==> src/rtl/prefix32sub_pipe_if.sv <==
// -----------------------------------------------------------------------------
// prefix32sub_pipe_if
// Operand/result bundle for the pipelined prefix subtractor.
//   master : drives in_valid, stall, a, b, bin; receives the result and flags
//   slave  : the subtractor side
// Optional feature macro: PREFIX_SUB_CMP_EN adds the compare outputs lt_u/lt_s.
// -----------------------------------------------------------------------------
interface prefix32sub_pipe_if #(
    parameter int WIDTH = 32
);
    logic             in_valid;
    logic             stall;
    logic [WIDTH-1:0] a;
    logic [WIDTH-1:0] b;
    logic             bin;
    logic             out_valid;
    logic [WIDTH-1:0] d;
    logic             bout;
    logic             zero;
    logic             neg;
    logic             ovf;
`ifdef PREFIX_SUB_CMP_EN
    logic             lt_u;
    logic             lt_s;
`endif

    modport master (
        output in_valid, stall, a, b, bin,
        input  out_valid, d, bout, zero, neg, ovf
`ifdef PREFIX_SUB_CMP_EN
        , input lt_u, lt_s
`endif
    );

    modport slave (
        input  in_valid, stall, a, b, bin,
        output out_valid, d, bout, zero, neg, ovf
`ifdef PREFIX_SUB_CMP_EN
        , output lt_u, lt_s
`endif
    );
endinterface

==> src/rtl/prefix32sub_pipe.sv <==
// -----------------------------------------------------------------------------
// prefix32sub_pipe
// 32-bit pipelined parallel-prefix subtractor: d = a - b - bin (mod 2^32),
// computed as a + ~b + ~bin through a 5-level Sklansky (Ladner-Fischer style)
// generate/propagate tree with one register stage per level.
// Ports:
//   clk   : rising-edge clock
//   reset : asynchronous, active-high; clears every pipeline register
//   bus   : prefix32sub_pipe_if.slave -- in_valid/stall/a/b/bin in,
//           out_valid/d/bout/zero/neg/ovf out (plus lt_u/lt_s, see below)
// Latency: an operation sampled at edge N is on the outputs after edge N+4.
// stall freezes every register, valid bits included; inputs during a stall
// are dropped.
// Optional feature macro: PREFIX_SUB_CMP_EN adds registered compare outputs
// lt_u = bout and lt_s = neg ^ ovf (meaningful when bin = 0).
// -----------------------------------------------------------------------------
module prefix32sub_pipe #(
    parameter int WIDTH = 32,
    parameter int LAT   = 5
) (
    input  logic                 clk,
    input  logic                 reset,
    prefix32sub_pipe_if.slave    bus
);

    // One in-flight slot: the running group generate/transmit terms plus the
    // per-bit propagate and sign bits that must stay aligned with them.
    typedef struct packed {
        logic             valid;
        logic             cin;
        logic             a_msb;
        logic             b_msb;
        logic [WIDTH-1:0] p;
        logic [WIDTH-1:0] g;
        logic [WIDTH-1:0] k;
    } stage_t;

    typedef struct packed {
        logic             valid;
        logic [WIDTH-1:0] d;
        logic             bout;
        logic             zero;
        logic             neg;
        logic             ovf;
`ifdef PREFIX_SUB_CMP_EN
        logic             lt_u;
        logic             lt_s;
`endif
    } result_t;

    // One Sklansky level: every bit whose index has bit 'lvl' set absorbs the
    // group term ending just below its 2^lvl-aligned block.
    function automatic stage_t prefix_level(input stage_t s, input int lvl);
        stage_t r;
        int     j;
        r = s;
        for (int i = 0; i < WIDTH; i++) begin
            if (((i >> lvl) & 1) == 1) begin
                j = ((i >> lvl) << lvl) - 1;
                r.g[i] = s.g[i] | (s.k[i] & s.g[j]);
                r.k[i] = s.k[i] & s.k[j];
            end
        end
        return r;
    endfunction

    stage_t           stage_d [LAT-1];
    stage_t           stage_q [LAT-1];
    stage_t           in_s;
    stage_t           fin_s;
    result_t          res_d;
    result_t          res_q;
    logic [WIDTH:0]   carry;
    logic [WIDTH-1:0] diff;

    // NOTE: every variable assigned in this block gets a value up front, so no
    // path leaves one unassigned and no latch is inferred.
    always_comb begin
        in_s       = '0;
        in_s.valid = bus.in_valid;
        in_s.cin   = ~bus.bin;
        in_s.a_msb = bus.a[WIDTH-1];
        in_s.b_msb = bus.b[WIDTH-1];
        in_s.p     = bus.a ^ ~bus.b;
        in_s.g     = bus.a & ~bus.b;
        in_s.k     = in_s.g | in_s.p;

        stage_d[0] = prefix_level(in_s, 0);
        for (int s = 1; s < LAT - 1; s++) begin
            stage_d[s] = prefix_level(stage_q[s-1], s);
        end

        // Last level, then fold the carry-in into the group terms.
        fin_s    = prefix_level(stage_q[LAT-2], LAT - 1);
        carry    = '0;
        carry[0] = fin_s.cin;
        for (int i = 0; i < WIDTH; i++) begin
            carry[i+1] = fin_s.g[i] | (fin_s.k[i] & fin_s.cin);
        end
        // p comes from the same slot as the carries, never from the live input.
        diff = fin_s.p ^ carry[WIDTH-1:0];

        res_d       = '0;
        res_d.valid = fin_s.valid;
        res_d.d     = diff;
        res_d.bout  = ~carry[WIDTH];
        res_d.zero  = fin_s.valid & (diff == '0);
        res_d.neg   = diff[WIDTH-1];
        res_d.ovf   = (fin_s.a_msb != fin_s.b_msb) && (diff[WIDTH-1] != fin_s.a_msb);
`ifdef PREFIX_SUB_CMP_EN
        res_d.lt_u  = ~carry[WIDTH];
        res_d.lt_s  = diff[WIDTH-1] ^ res_d.ovf;
`endif
    end

    // NOTE: state registers use non-blocking assignments so every stage
    // samples the previous stage's value from before this edge.
    // NOTE: the data fields are reset too, not just the valid bits, because the
    // outputs must read zero while reset is held.
    always_ff @(posedge clk or posedge reset) begin
        if (reset) begin
            for (int s = 0; s < LAT - 1; s++) begin
                stage_q[s] <= '0;
            end
            res_q <= '0;
        end else if (!bus.stall) begin
            for (int s = 0; s < LAT - 1; s++) begin
                stage_q[s] <= stage_d[s];
            end
            res_q <= res_d;
        end
    end

    assign bus.out_valid = res_q.valid;
    assign bus.d         = res_q.d;
    assign bus.bout      = res_q.bout;
    assign bus.zero      = res_q.zero;
    assign bus.neg       = res_q.neg;
    assign bus.ovf       = res_q.ovf;
`ifdef PREFIX_SUB_CMP_EN
    assign bus.lt_u      = res_q.lt_u;
    assign bus.lt_s      = res_q.lt_s;
`endif

endmodule
==> src/flat_wrapper.sv <==
// flat-port wrapper written by rule: the top's interface ports become plain ports
module prefix32sub_pipe_flat 
#(
    parameter int WIDTH = 32,
    parameter int LAT   = 5
)
  (clk, reset, bus_in_valid, bus_stall, bus_a, bus_b, bus_bin, bus_out_valid, bus_d, bus_bout, bus_zero, bus_neg, bus_ovf);
  prefix32sub_pipe_if #(.WIDTH(WIDTH)) bus_i ();
  input  logic clk;
  input  logic reset;
  input wire logic [$bits(bus_i.in_valid)-1:0] bus_in_valid;
  input wire logic [$bits(bus_i.stall)-1:0] bus_stall;
  input wire logic [$bits(bus_i.a)-1:0] bus_a;
  input wire logic [$bits(bus_i.b)-1:0] bus_b;
  input wire logic [$bits(bus_i.bin)-1:0] bus_bin;
  output wire logic [$bits(bus_i.out_valid)-1:0] bus_out_valid;
  output wire logic [$bits(bus_i.d)-1:0] bus_d;
  output wire logic [$bits(bus_i.bout)-1:0] bus_bout;
  output wire logic [$bits(bus_i.zero)-1:0] bus_zero;
  output wire logic [$bits(bus_i.neg)-1:0] bus_neg;
  output wire logic [$bits(bus_i.ovf)-1:0] bus_ovf;
  assign bus_i.in_valid = bus_in_valid;
  assign bus_i.stall = bus_stall;
  assign bus_i.a = bus_a;
  assign bus_i.b = bus_b;
  assign bus_i.bin = bus_bin;
  assign bus_out_valid = bus_i.out_valid;
  assign bus_d = bus_i.d;
  assign bus_bout = bus_i.bout;
  assign bus_zero = bus_i.zero;
  assign bus_neg = bus_i.neg;
  assign bus_ovf = bus_i.ovf;
  prefix32sub_pipe #(.WIDTH(WIDTH), .LAT(LAT)) u_core (.clk(clk), .reset(reset), .bus(bus_i));
endmodule
==> config.mk <==
export PLATFORM = asap7
export DESIGN_NAME = prefix32sub_pipe_flat
export DESIGN_NICKNAME = d
export VERILOG_FILES = /design/src/rtl/prefix32sub_pipe_if.sv /design/src/rtl/prefix32sub_pipe.sv /design/src/flat_wrapper.sv
export SDC_FILE = /design/constraint.sdc
export NUM_CORES = 1
export LEC_CHECK = 0
export BUFFER_PORTS_ARGS = -buffer_cell BUFx2_ASAP7_75t_R
export CAP_MARGIN = 20
export CORE_MARGIN = 3
export CORE_UTILIZATION = 60
export CORNER = TC
export DETAILED_ROUTE_END_ITERATION = 8
export GPL_TIMING_DRIVEN = 0
export PLACE_DENSITY = 0.86
export RECOVER_POWER = 100
export SYNTH_ARGS = -nofsm -noshare
export SYNTH_HDL_FRONTEND = slang
export SYNTH_SLANG_ARGS = --single-unit
==> constraint.sdc <==
# times in ps, capacitances in fF
create_clock -name clk -period 2500 [get_ports clk]
set_clock_uncertainty 20 [all_clocks]
set_input_delay 125 -clock clk [delete_from_list [all_inputs] [get_ports clk]]
set_output_delay 125 -clock clk [all_outputs]
set_load 2 [all_outputs]
### Word level (Yosys, flattened, before mapping)

Cells that the tools add are included.

* register bits after elaboration: 437
* input bits: 69
* word-level logic and storage cells: 350

* eq/ne operators: 2
* bitwise operators: 312
* reduce and logical (&&, ||, !) cells: 2

Operators by type and width (number)
* bitwise AND 1 bit: 193
* bitwise OR 1 bit: 112
* bitwise XOR 32 bit: 2
* bitwise AND 32 bit: 1
* zero test 32 bit: 1
* inverter 32 bit: 1
* bitwise OR 32 bit: 1
* != test 1 bit: 2
* inverter 1 bit: 2
* logical AND 1 bit: 1

### Logic depth before layout (Yosys ltp)

Gate-level depths: netlist of run 1.

* depth in word-level cells: 6
* mapped depth: 8

### Worst setup path after synthesis of run 1

OpenSTA, ideal clock, no wires.

* path kind: register to register
* start: register u_core.stage_q (netlist bit u_core.carry[0])
* end: register u_core.res_q (netlist bit u_core.bus.zero)
* setup time: 28.3 ps
* data arrival time: 274.3 ps
* required time: 2451.7 ps
* path slack: 2177.4 ps
* stages on the path, launching flop included: 9
* buffers on the path: 2
* clock period less this slack: 322.6 ps
* cells stage by stage: DFFASRHQNx1 -> BUFx6f -> BUFx12f -> OA21x2 -> XOR2x2 -> OR4x1 -> OR5x1 -> OR3x1 -> OAI22x1

* word-level cells in the longest chain between the ends: 5

RTL lines
* from (decl): RTL line prefix32sub_pipe.sv:68 `stage_t stage_q [LAT-1];`
* from (signal, indexed assignment): RTL line prefix32sub_pipe.sv:128 `stage_q[s] <= stage_d[s];`
* bitwise AND 1 bit: RTL line prefix32sub_pipe.sv:98 `carry[i+1] = fin_s.g[i] | (fin_s.k[i] & fin_s.cin);`
* bitwise OR 1 bit: RTL line prefix32sub_pipe.sv:98
* bitwise XOR 32 bit *: RTL line prefix32sub_pipe.sv:101 `diff = fin_s.p ^ carry[WIDTH-1:0];`
* zero test 32 bit *: RTL line prefix32sub_pipe.sv:107 `res_d.zero = fin_s.valid & (diff == '0);`
* bitwise AND 1 bit *: RTL line prefix32sub_pipe.sv:107
* to (signal assigned): RTL line prefix32sub_pipe.sv:130 `res_q <= res_d;`
* to (decl): RTL line prefix32sub_pipe.sv:72 `result_t res_q;`

Mark *: on every way between the ends. The rest lies on a longest branch, timed or not.
A chain may end at the register's enable or synchronous reset.

==> flow_metrics.env, run 1 <==
export IMPL_synth_async_reset_ratio_pct=100
export IMPL_outcome="finished clean"
export IMPL_first_pass_iters=4
export IMPL_worst_pin_slew_ps=297
export IMPL_yosysMostFrequentCell="DFFASRHQNx1"
export IMPL_crit_path_max_fanout=62
export IMPL_cts_buffers=23
export IMPL_required_ps=2596
export IMPL_yosysUniqueCellTypes=25
export IMPL_m4_wirelength_um=983
export IMPL_r2r_slack_ps=2119
export IMPL_synthTopCellsByCount="436 x DFFASRHQNx1, 200 x AOI21x1, 166 x AND2x2, 142 x OA21x2, 132 x INVx1"
export IMPL_power_leakage_uw=0.201
export IMPL_synth_top_area_share_pct=58.4
export IMPL_grt_use_total_pct=9.66
export IMPL_seq_area_um2=165
export IMPL_rsz0062_at_grt="no"
export IMPL_top_layer="M6"
export IMPL_min_period_over_period_pct=19.9
export IMPL_crit_top_cell="BUFx2"
export IMPL_avgSynthCellArea_um2=0.171
export IMPL_path_cells="BUFx2 -> INVx4 -> BUFx2 -> BUFx2 -> BUFx2"
export IMPL_grt_max_degree=63
export IMPL_clock_path_buffers=3
export IMPL_cts_tree="done"
export IMPL_fill_cells=2128
export IMPL_postSynthCellCount=1655
export IMPL_die_y_um=27.7
export IMPL_cts_resized=0
export IMPL_drt_iter0_drc=552
export IMPL_ys_seq_area_share_pct=58.4
export IMPL_cp_arrival_ps=593
export IMPL_drv_slew=0
export IMPL_wirelength_m2_um=1990
export IMPL_fin_area_um2=324
export IMPL_die_area_um2=768
export IMPL_ant_nets=0
export IMPL_clk_latency_ps=95
export IMPL_die_w_um=27.7
export IMPL_final_cells=2402
export IMPL_setup_tns_ps=0
export IMPL_timing_rr_end="u_core.bus.zero"
export IMPL_synth_main_ff_cell="DFFASRHQNx1"
export IMPL_hold_class="in -> reg"
export IMPL_crit_type="in -> async"
export IMPL_synth_area_um2=283
export IMPL_grt_pass1_wl_um=9460
export IMPL_avgRoutedWirePerCell_um=2.62
export IMPL_grt_overflow_total=0
export IMPL_final_nets=2297
export IMPL_ys_warn_count=1
export IMPL_initial_utilization_pct=61.3
export IMPL_cp_slowest_cell="BUFx2"
export IMPL_place_area_um2=318
export IMPL_min_path_cells=2
export IMPL_rows=79
export IMPL_place_congestion=0.605
export IMPL_diodes=0
export IMPL_reg2reg_from="u_core.carry[0]"
export IMPL_fin_ws_ps=2003
export IMPL_htree_num_levels=1
export IMPL_area_growth_pct=14.5
export IMPL_cts_root_buf="BUFx8"
export IMPL_utilization_pct=70.1
export IMPL_power_density_mw_per_mm2=1440
export IMPL_slowest_delay_ps=137
export IMPL_multi_input_area_um2=104
export IMPL_ios=106
export IMPL_routed_wl_m3_um=3150
export IMPL_peakVddDrop_mv=1.03
export IMPL_critPathCaptureType="async pin"
export IMPL_synth_top_area_cell="DFFASRHQNx1"
export IMPL_startpoint_type="input port"
export IMPL_fmax_mhz=2010
export IMPL_cts_sinks=436
export IMPL_finalCriticalPeriod_ps=497
export IMPL_routed_wl_um=6290
export IMPL_fp_coreArea_um2=462
export IMPL_viasPerCell=7.51
export IMPL_ys_ff_latch=436
export IMPL_path_clk_slew_ps=17
export IMPL_drive_gt1_share_pct=31.1
export IMPL_holdPathEnd="u_core.stage_d[298]"
export IMPL_place_ws_ps=2109
export IMPL_grt_pass1_vias=15800
export IMPL_buffer_ports_inserted=105
export IMPL_place_inst=2361
export IMPL_vias=18000
export IMPL_hold_viol=0
export IMPL_cts_setup_buffers=0
export IMPL_slew_headroom_pct=7.11
export IMPL_yosys_top_cells_area="DFFASRHQNx1 58%, AOI21x1 8.2%, AND2x2 5.1%"
export IMPL_min_delay_start="bus_bin"
export IMPL_cts_hold_buf=0
export IMPL_hpwl_um=5020
export IMPL_ff2ff_path_depth=8
export IMPL_drc=0
export IMPL_setup_violations=0
export IMPL_drv_cap=0
-- final cells by class --
class | instances | area share (%)
Inverter | 132 | 1.80
Sequential cell | 436 | 51.0
Multi-Input combinational cell | 985 | 32.2
Clock buffer | 34 | 2.66
Tap cell | 158 | 1.42
Timing Repair Buffer | 113 | 2.54
Clock inverter | 7 | 0.180
Buffer | 101 | 2.33
Tie cell | 436 | 5.89
-- critical path: cells and delay by family --
kind	cells	cell delay, ps
buf+inv	5	381
-- kinds of logic (layout without fill, tap and decap cells) --
| logic type | Yosys count | in the layout | synth area share (%) |
|---|---|---|---|
| AO/OA/AOI/OAI | 537 | 537 | 21.4 |
| XOR/XNOR | 48 | 48 | 2.72 |
| adder cells (fa/ha/maj) | 16 | 16 | 0.742 |
| buffers and inverters | 233 | 387 | 4.76 |
| flip-flops | 436 | 436 | 58.4 |
| other | 1 | 436 | 0.0155 |
| AND/OR/NAND/NOR | 384 | 384 | 11.9 |
-- stage by stage --
stage	total power, uW	hold slack, ps
after floorplan	310	33.3
after global placement	332	34.7
after detailed placement	331	35.0
after CTS	469	17.7
after global routing	479	16.0
final	468	20.4
-- state kept, by name (all words and copies together) (netlist names) --
name and cells:
u_core.bus.bout 1, u_core.stage_d 204, u_core.stage_q 128, u_core.carry 1, u_core.bus.neg 1, u_core.bus.zero 1
u_core.bus.d 31, u_core.bus.ovf 1, u_core.fin_s 67, u_core.bus.out_valid 1
-- metal layers --
layer | up-vias | GRT usage [%]
M7 | - | 0
M6 | 0 | 0
M5 | 2 | 1.69
M4 | 115 | 2.90
M3 | 1561 | 20.0
M2 | 10200 | 22.6
M1 | 6195 | -
-- power by group --
part | leakage (uW) | internal, uW | switching (uW) | total [uW]
logic | 0.108 | 45.4 | 51.3 | 96.7
registers | 0.0788 | 206 | 22.8 | 229
clock network | 0.0139 | 72.7 | 69.1 | 142
-- placed cells by master (no fill, tap or decap), drive strengths merged, types with 48 or more instances in the layout --
master       n
INV        139
TIEHI      436
AO21        49
AND2       166
BUF        248
DFFASRHQN  436
OA211       49
OAI21       48
NAND2      125
AOI21      200
OA21       142
-- worst max path at each step --
| stage | start | to | slack, ps | depth (start not counted) |
|---|---|---|---|---|
| final | reset | u_core.stage_d[229] | 2003 | 5 |
| after global routing | reset | u_core.stage_q[128] | 1978 | 5 |
| after CTS | u_core.bus.neg | bus_d[31] | 2135 | 3 |
| after detailed placement | bus_stall | u_core.stage_q[354] | 2109 | 6 |
| after global placement | reset | u_core.stage_q[358] | 829 | 2 |
| after floorplan | reset | u_core.bus.bout | 1140 | 1 |
(Power assumes the default switching activity.)
==> inputs of run 2 (changes only) <==
--- a/config.mk
+++ b/config.mk
@@ -8,11 +8,11 @@
 export BUFFER_PORTS_ARGS = -buffer_cell BUFx2_ASAP7_75t_R
 export CAP_MARGIN = 20
 export CORE_MARGIN = 3
-export CORE_UTILIZATION = 60
+export CORE_UTILIZATION = 55
 export CORNER = TC
 export DETAILED_ROUTE_END_ITERATION = 8
 export GPL_TIMING_DRIVEN = 0
-export PLACE_DENSITY = 0.86
+export PLACE_DENSITY = 0.84
 export RECOVER_POWER = 100
 export SYNTH_ARGS = -nofsm -noshare
 export SYNTH_HDL_FRONTEND = slang
==> constraint.sdc (replaced) <==
# times in ps, capacitances in fF
create_clock -name clk -period 450 [get_ports clk]
set_clock_uncertainty 20 [all_clocks]
set_input_delay 22.5 -clock clk [delete_from_list [all_inputs] [get_ports clk]]
set_output_delay 22.5 -clock clk [all_outputs]
set_load 2 [all_outputs]
==> flow_metrics.env, run 2 (synthesis gave the netlist of run 1 again) <==
export IMPL_outcome="finished, violations left"
export IMPL_violations="capacitance limit, slew limit"
export IMPL_routed_wl_um=7000
export IMPL_place_inst=2364
export IMPL_cts_buffers=23
export IMPL_final_nets=2610
export IMPL_grt_pass1_wl_um=10500
export IMPL_critPathCaptureType="async pin"
export IMPL_worst_pin_slew_ps=618
export IMPL_drv_cap=2
export IMPL_rsz0062_at_grt="no"
export IMPL_diodes=0
export IMPL_area_growth_pct=22.7
export IMPL_grt_pass1_vias=17700
export IMPL_avgRoutedWirePerCell_um=2.57
export IMPL_final_common_cell="BUFx2"
export IMPL_cp_arrival_ps=549
export IMPL_die_y_um=28.7
export IMPL_die_area_um2=823
export IMPL_power_leakage_uw=0.225
export IMPL_grt_use_total_pct=9.97
export IMPL_initial_utilization_pct=55.8
export IMPL_final_cells=2720
export IMPL_clock_path_buffers=3
export IMPL_startpoint_type="input port"
export IMPL_fill_cells=2188
export IMPL_largest_register_ffs=204
export IMPL_drt_iter0_drc=745
export IMPL_min_period_over_period_pct=99.1
export IMPL_drv_slew=323
export IMPL_cts_root_buf="BUFx8"
export IMPL_hold_viol=0
export IMPL_buffer_ports_inserted=105
export IMPL_path_clk_slew_ps=28
export IMPL_finalCriticalPeriod_ps=446
export IMPL_ant_nets=0
export IMPL_hold_class="in -> reg"
export IMPL_setup_violations=0
export IMPL_ios=106
export IMPL_cts_sinks=436
export IMPL_htree_num_levels=1
export IMPL_finalPower_uw=2650
export IMPL_die_w_um=28.7
export IMPL_first_pass_iters=4
export IMPL_fmax_mhz=2240
export IMPL_hpwl_um=4980
export IMPL_setup_tns_ps=0
export IMPL_crit_type="in -> async"
export IMPL_rows=83
export IMPL_place_congestion=0.592
export IMPL_cts_setup_buffers=0
export IMPL_viasPerCell=7.38
export IMPL_grt_max_degree=126
export IMPL_clk_latency_ps=98
export IMPL_power_density_mw_per_mm2=7640
export IMPL_drc=0
export IMPL_vias=20100
export IMPL_grt_overflow_total=0
export IMPL_cts_tree="done"
export IMPL_drive_gt1_share_pct=39.5
export IMPL_fp_coreArea_um2=507
export IMPL_peakVddDrop_mv=4.11
export IMPL_required_ps=552
export IMPL_final_cell_mix="530 x BUFx2, 436 x DFFASRHQNx1, 436 x TIEHIx1"
export IMPL_slew_headroom_pct=-93.0
export IMPL_crit_path_max_fanout=125
[run 2: cell types whose count changed in the layout (fill, tap and decap cells not counted), sizes merged]
| cell | before | now |
|---|---|---|
| CKINVDC | 0 | 1 |
| INV | 139 | 135 |
| BUF | 248 | 561 |
[run 2: path summary, 6_finish.rpt]
kind,start,to,slack (ps),cells past startpoint
worst max-delay path,reset,u_core.stage_d[125],4,8
worst min-delay path,bus_b[17],u_core.stage_d[217],3,7
worst max register to register,u_core.carry[0],u_core.bus.zero,67,8
worst min register to register,u_core.stage_d[81],u_core.fin_s[81],26,1
max in group clk,u_core.carry[0],u_core.bus.zero,67,8
min in group asynchronous,reset,u_core.bus.d[20],7,7
[run 2: critical path, stage by stage]
cell    delay (ps)
BUFx2           15
BUFx2           17
BUFx2           18
BUFx2           17
BUFx2           28
INVx11          10
BUFx24          26
BUFx2          225
[run 2: cell type report]
cell class                      instances  area, um2  share of cell area [%]
Buffer                                101       7.36                    2.12
Sequential cell                       436        165                    47.6
Inverter                              132       5.92                    1.70
Multi-Input combinational cell        985        104                    30.0
Clock buffer                           34       8.54                    2.46
Tap cell                              166       4.84                    1.39
Clock inverter                          4      0.598                   0.172
Timing Repair Buffer                  426       31.4                    9.05
Tie cell                              436       19.1                    5.49
[run 2: routing by layer]
| metal | up-vias | global-route usage (%) | wire, um | part of all wire [%] |
|---|---|---|---|---|
| M4 | 175 | 2.51 | 1070 | 15 |
| M1 | 6818 | - | - | - |
| M6 | 0 | 0 | 0 | 0 |
| M7 | - | 0 | 0 | 0 |
| M2 | 11100 | 22.7 | 2140 | 31 |
| M3 | 1934 | 21.4 | 3600 | 51 |
| M5 | 2 | 1.88 | 190 | 2.7 |
[run 2: report_power, final]
group	internal [uW]	total [uW]	leakage (uW)	switching, uW
Combinational	291	595	0.132	304
Clock	398	781	0.0136	383
Sequential	1150	1280	0.0788	128
[run 2: per-stage QoR]
step	worst slack, ps	area (um2)	hold WS (ps)	util, %
global placement	-142	315	16.2	62.0
finish	3.91	347	2.84	68.5
floorplan	12.0	302	-1.08	-
CTS	94.7	348	0.159	68.7
global route	57.6	347	0.0453	68.5
detailed placement	102	316	16.6	62.3
[run 2: timing repair]
action                                  in CTS  in global routing
hold buffers                               318                  0
endpoints found under the setup margin       0                  0
hold endpoints to repair                   312                  0
==> inputs of run 3 (changes only) <==
==> constraint.sdc (replaced) <==
# times in ps, capacitances in fF
create_clock -name clk -period 450 [get_ports clk]
set_clock_uncertainty 20 [all_clocks]
set_input_delay 0 -clock clk [delete_from_list [all_inputs] [get_ports clk]]
set_output_delay 0 -clock clk [all_outputs]
set_load 2 [all_outputs]
==> flow_metrics.env, run 3 (synthesis gave the netlist of run 1 again) <==
export IMPL_htree_num_levels=1
export IMPL_avgRoutedWirePerCell_um=2.67
export IMPL_crit_buf_inv=10
export IMPL_viasPerCell=7.41
export IMPL_hpwl_um=4980
export IMPL_first_pass_iters=6
export IMPL_holdPathEnd="u_core.stage_d[298]"
export IMPL_cp_arrival_ps=538
export IMPL_fin_ws_ps=11.9
export IMPL_cts_root_buf="BUFx8"
export IMPL_buffer_ports_inserted=105
export IMPL_startpoint_type="input port"
export IMPL_final_nets=2756
export IMPL_critPathCaptureType="async pin"
export IMPL_min_delay_start="bus_bin"
export IMPL_cts_buffers=23
export IMPL_ant_nets=0
export IMPL_grt_max_degree=126
export IMPL_slew_headroom_pct=-48.4
export IMPL_power_leakage_uw=0.235
export IMPL_peakVddDrop_mv=4.28
export IMPL_min_period_over_period_pct=97.4
export IMPL_rows=83
export IMPL_r2r_slack_ps=62
export IMPL_required_ps=549
export IMPL_path_delay_family="buffers and inverters"
export IMPL_path_cells="BUFx2 -> BUFx2 -> BUFx2 -> BUFx2 -> BUFx2 -> BUFx2 -> INVx11 -> BUFx8 -> BUFx24 -> BUFx3"
export IMPL_drv_slew=245
export IMPL_vias=21200
export IMPL_place_ws_ps=102
export IMPL_place_congestion=0.592
export IMPL_timing_rr_end="u_core.bus.zero"
export IMPL_drive_gt1_share_pct=42.8
export IMPL_die_area_um2=823
export IMPL_place_inst=2364
export IMPL_hold_viol=0
export IMPL_worst_pin_slew_ps=475
export IMPL_finalPower_uw=2690
export IMPL_setup_violations=0
export IMPL_drv_cap=2
export IMPL_grt_pass1_vias=18900
export IMPL_ff2ff_path_depth=8
export IMPL_cts_tree="done"
export IMPL_grt_pass1_wl_um=11300
export IMPL_fp_coreArea_um2=507
export IMPL_cp_slowest_cell="BUFx3"
export IMPL_path_clk_slew_ps=17
export IMPL_violations="capacitance limit, slew limit"
export IMPL_ios=106
export IMPL_rsz0062_at_grt="no"
export IMPL_finalCriticalPeriod_ps=438
export IMPL_power_density_mw_per_mm2=7530
export IMPL_reg2reg_from="u_core.carry[0]"
export IMPL_die_w_um=28.7
export IMPL_largest_register_ffs=204
export IMPL_final_cell_mix="673 x BUFx2, 436 x DFFASRHQNx1, 436 x TIEHIx1"
export IMPL_slowest_delay_ps=135
export IMPL_final_cells=2866
export IMPL_clk_latency_ps=95
export IMPL_outcome="finished, violations left"
export IMPL_final_common_cell="BUFx2"
export IMPL_diodes=0
export IMPL_crit_type="in -> async"
export IMPL_cts_sinks=436
export IMPL_fmax_mhz=2280
export IMPL_clock_path_buffers=3
export IMPL_hold_class="in -> reg"
export IMPL_initial_utilization_pct=55.8
export IMPL_drt_iter0_drc=747
export IMPL_die_y_um=28.7
export IMPL_routed_wl_um=7660
export IMPL_min_path_cells=9
export IMPL_grt_use_total_pct=10.8
export IMPL_area_growth_pct=26.5
export IMPL_crit_path_max_fanout=118
export IMPL_drc=0
export IMPL_crit_top_cell="BUFx2"
export IMPL_grt_overflow_total=0
run 3: final cells by class:
type | instances | area (um2)
plain buffers | 101 | 7.36
clock buffers | 34 | 8.54
clock inverters | 4 | 0.598
fillers | 2109 | 149
inverters | 132 | 5.92
multi-input cells | 985 | 104
flip-flops and latches | 436 | 165
well taps | 166 | 4.84
tie cells | 436 | 19.1
repair buffers | 572 | 42.2
run 3: worst min-delay path: stages:
cell     delay [ps]
BUFx2            13
BUFx2            15
BUFx2            16
BUFx2            15
BUFx2            15
BUFx2            16
BUFx2            17
AOI21x1           8
BUFx2            17
run 3: worst max-delay path by stage:
stage                     cells past startpoint                   to             from  slack, ps
final                                        10  u_core.stage_d[237]            reset         12
after floorplan                               1      u_core.bus.bout            reset         34
after global placement                        2  u_core.stage_d[290]            reset       -119
after CTS                                     8      u_core.bus.zero  u_core.carry[0]         95
after detailed placement                      8      u_core.bus.zero  u_core.carry[0]        102
after global routing                          8      u_core.bus.zero  u_core.carry[0]         57
run 3: stage by stage:
step	util, %	area, um2	TNS [ps]	hold slack (ps)
floorplan	-	302	0	-23.6
global placement	62.0	315	-38166	-6.32
detailed placement	62.3	316	0	-5.93
CTS	70.8	359	0	0.0458
global route	70.6	358	0	1.58
finish	70.6	358	0	3.14
run 3: what timing repair did:
item	in CTS	in global routing
setup buffers	0	0
hold buffers	464	0
endpoints found under the hold margin	489	0
run 3: power by group:
| part | switching (uW) | total, uW | internal, uW |
|---|---|---|---|
| logic | 318 | 630 | 313 |
| clock network | 390 | 788 | 399 |
| registers | 129 | 1280 | 1150 |
| total | 836 | 2690 | 1860 |
run 3: metal layers:
| metal | wire length [um] | track usage, % |
|---|---|---|
| M2 | 2230 | 23.6 |
| M3 | 3940 | 23.4 |
| M4 | 1170 | 2.77 |
| M5 | 324 | 3.05 |
| M6 | 0 | 0 |
| M7 | 0 | 0 |
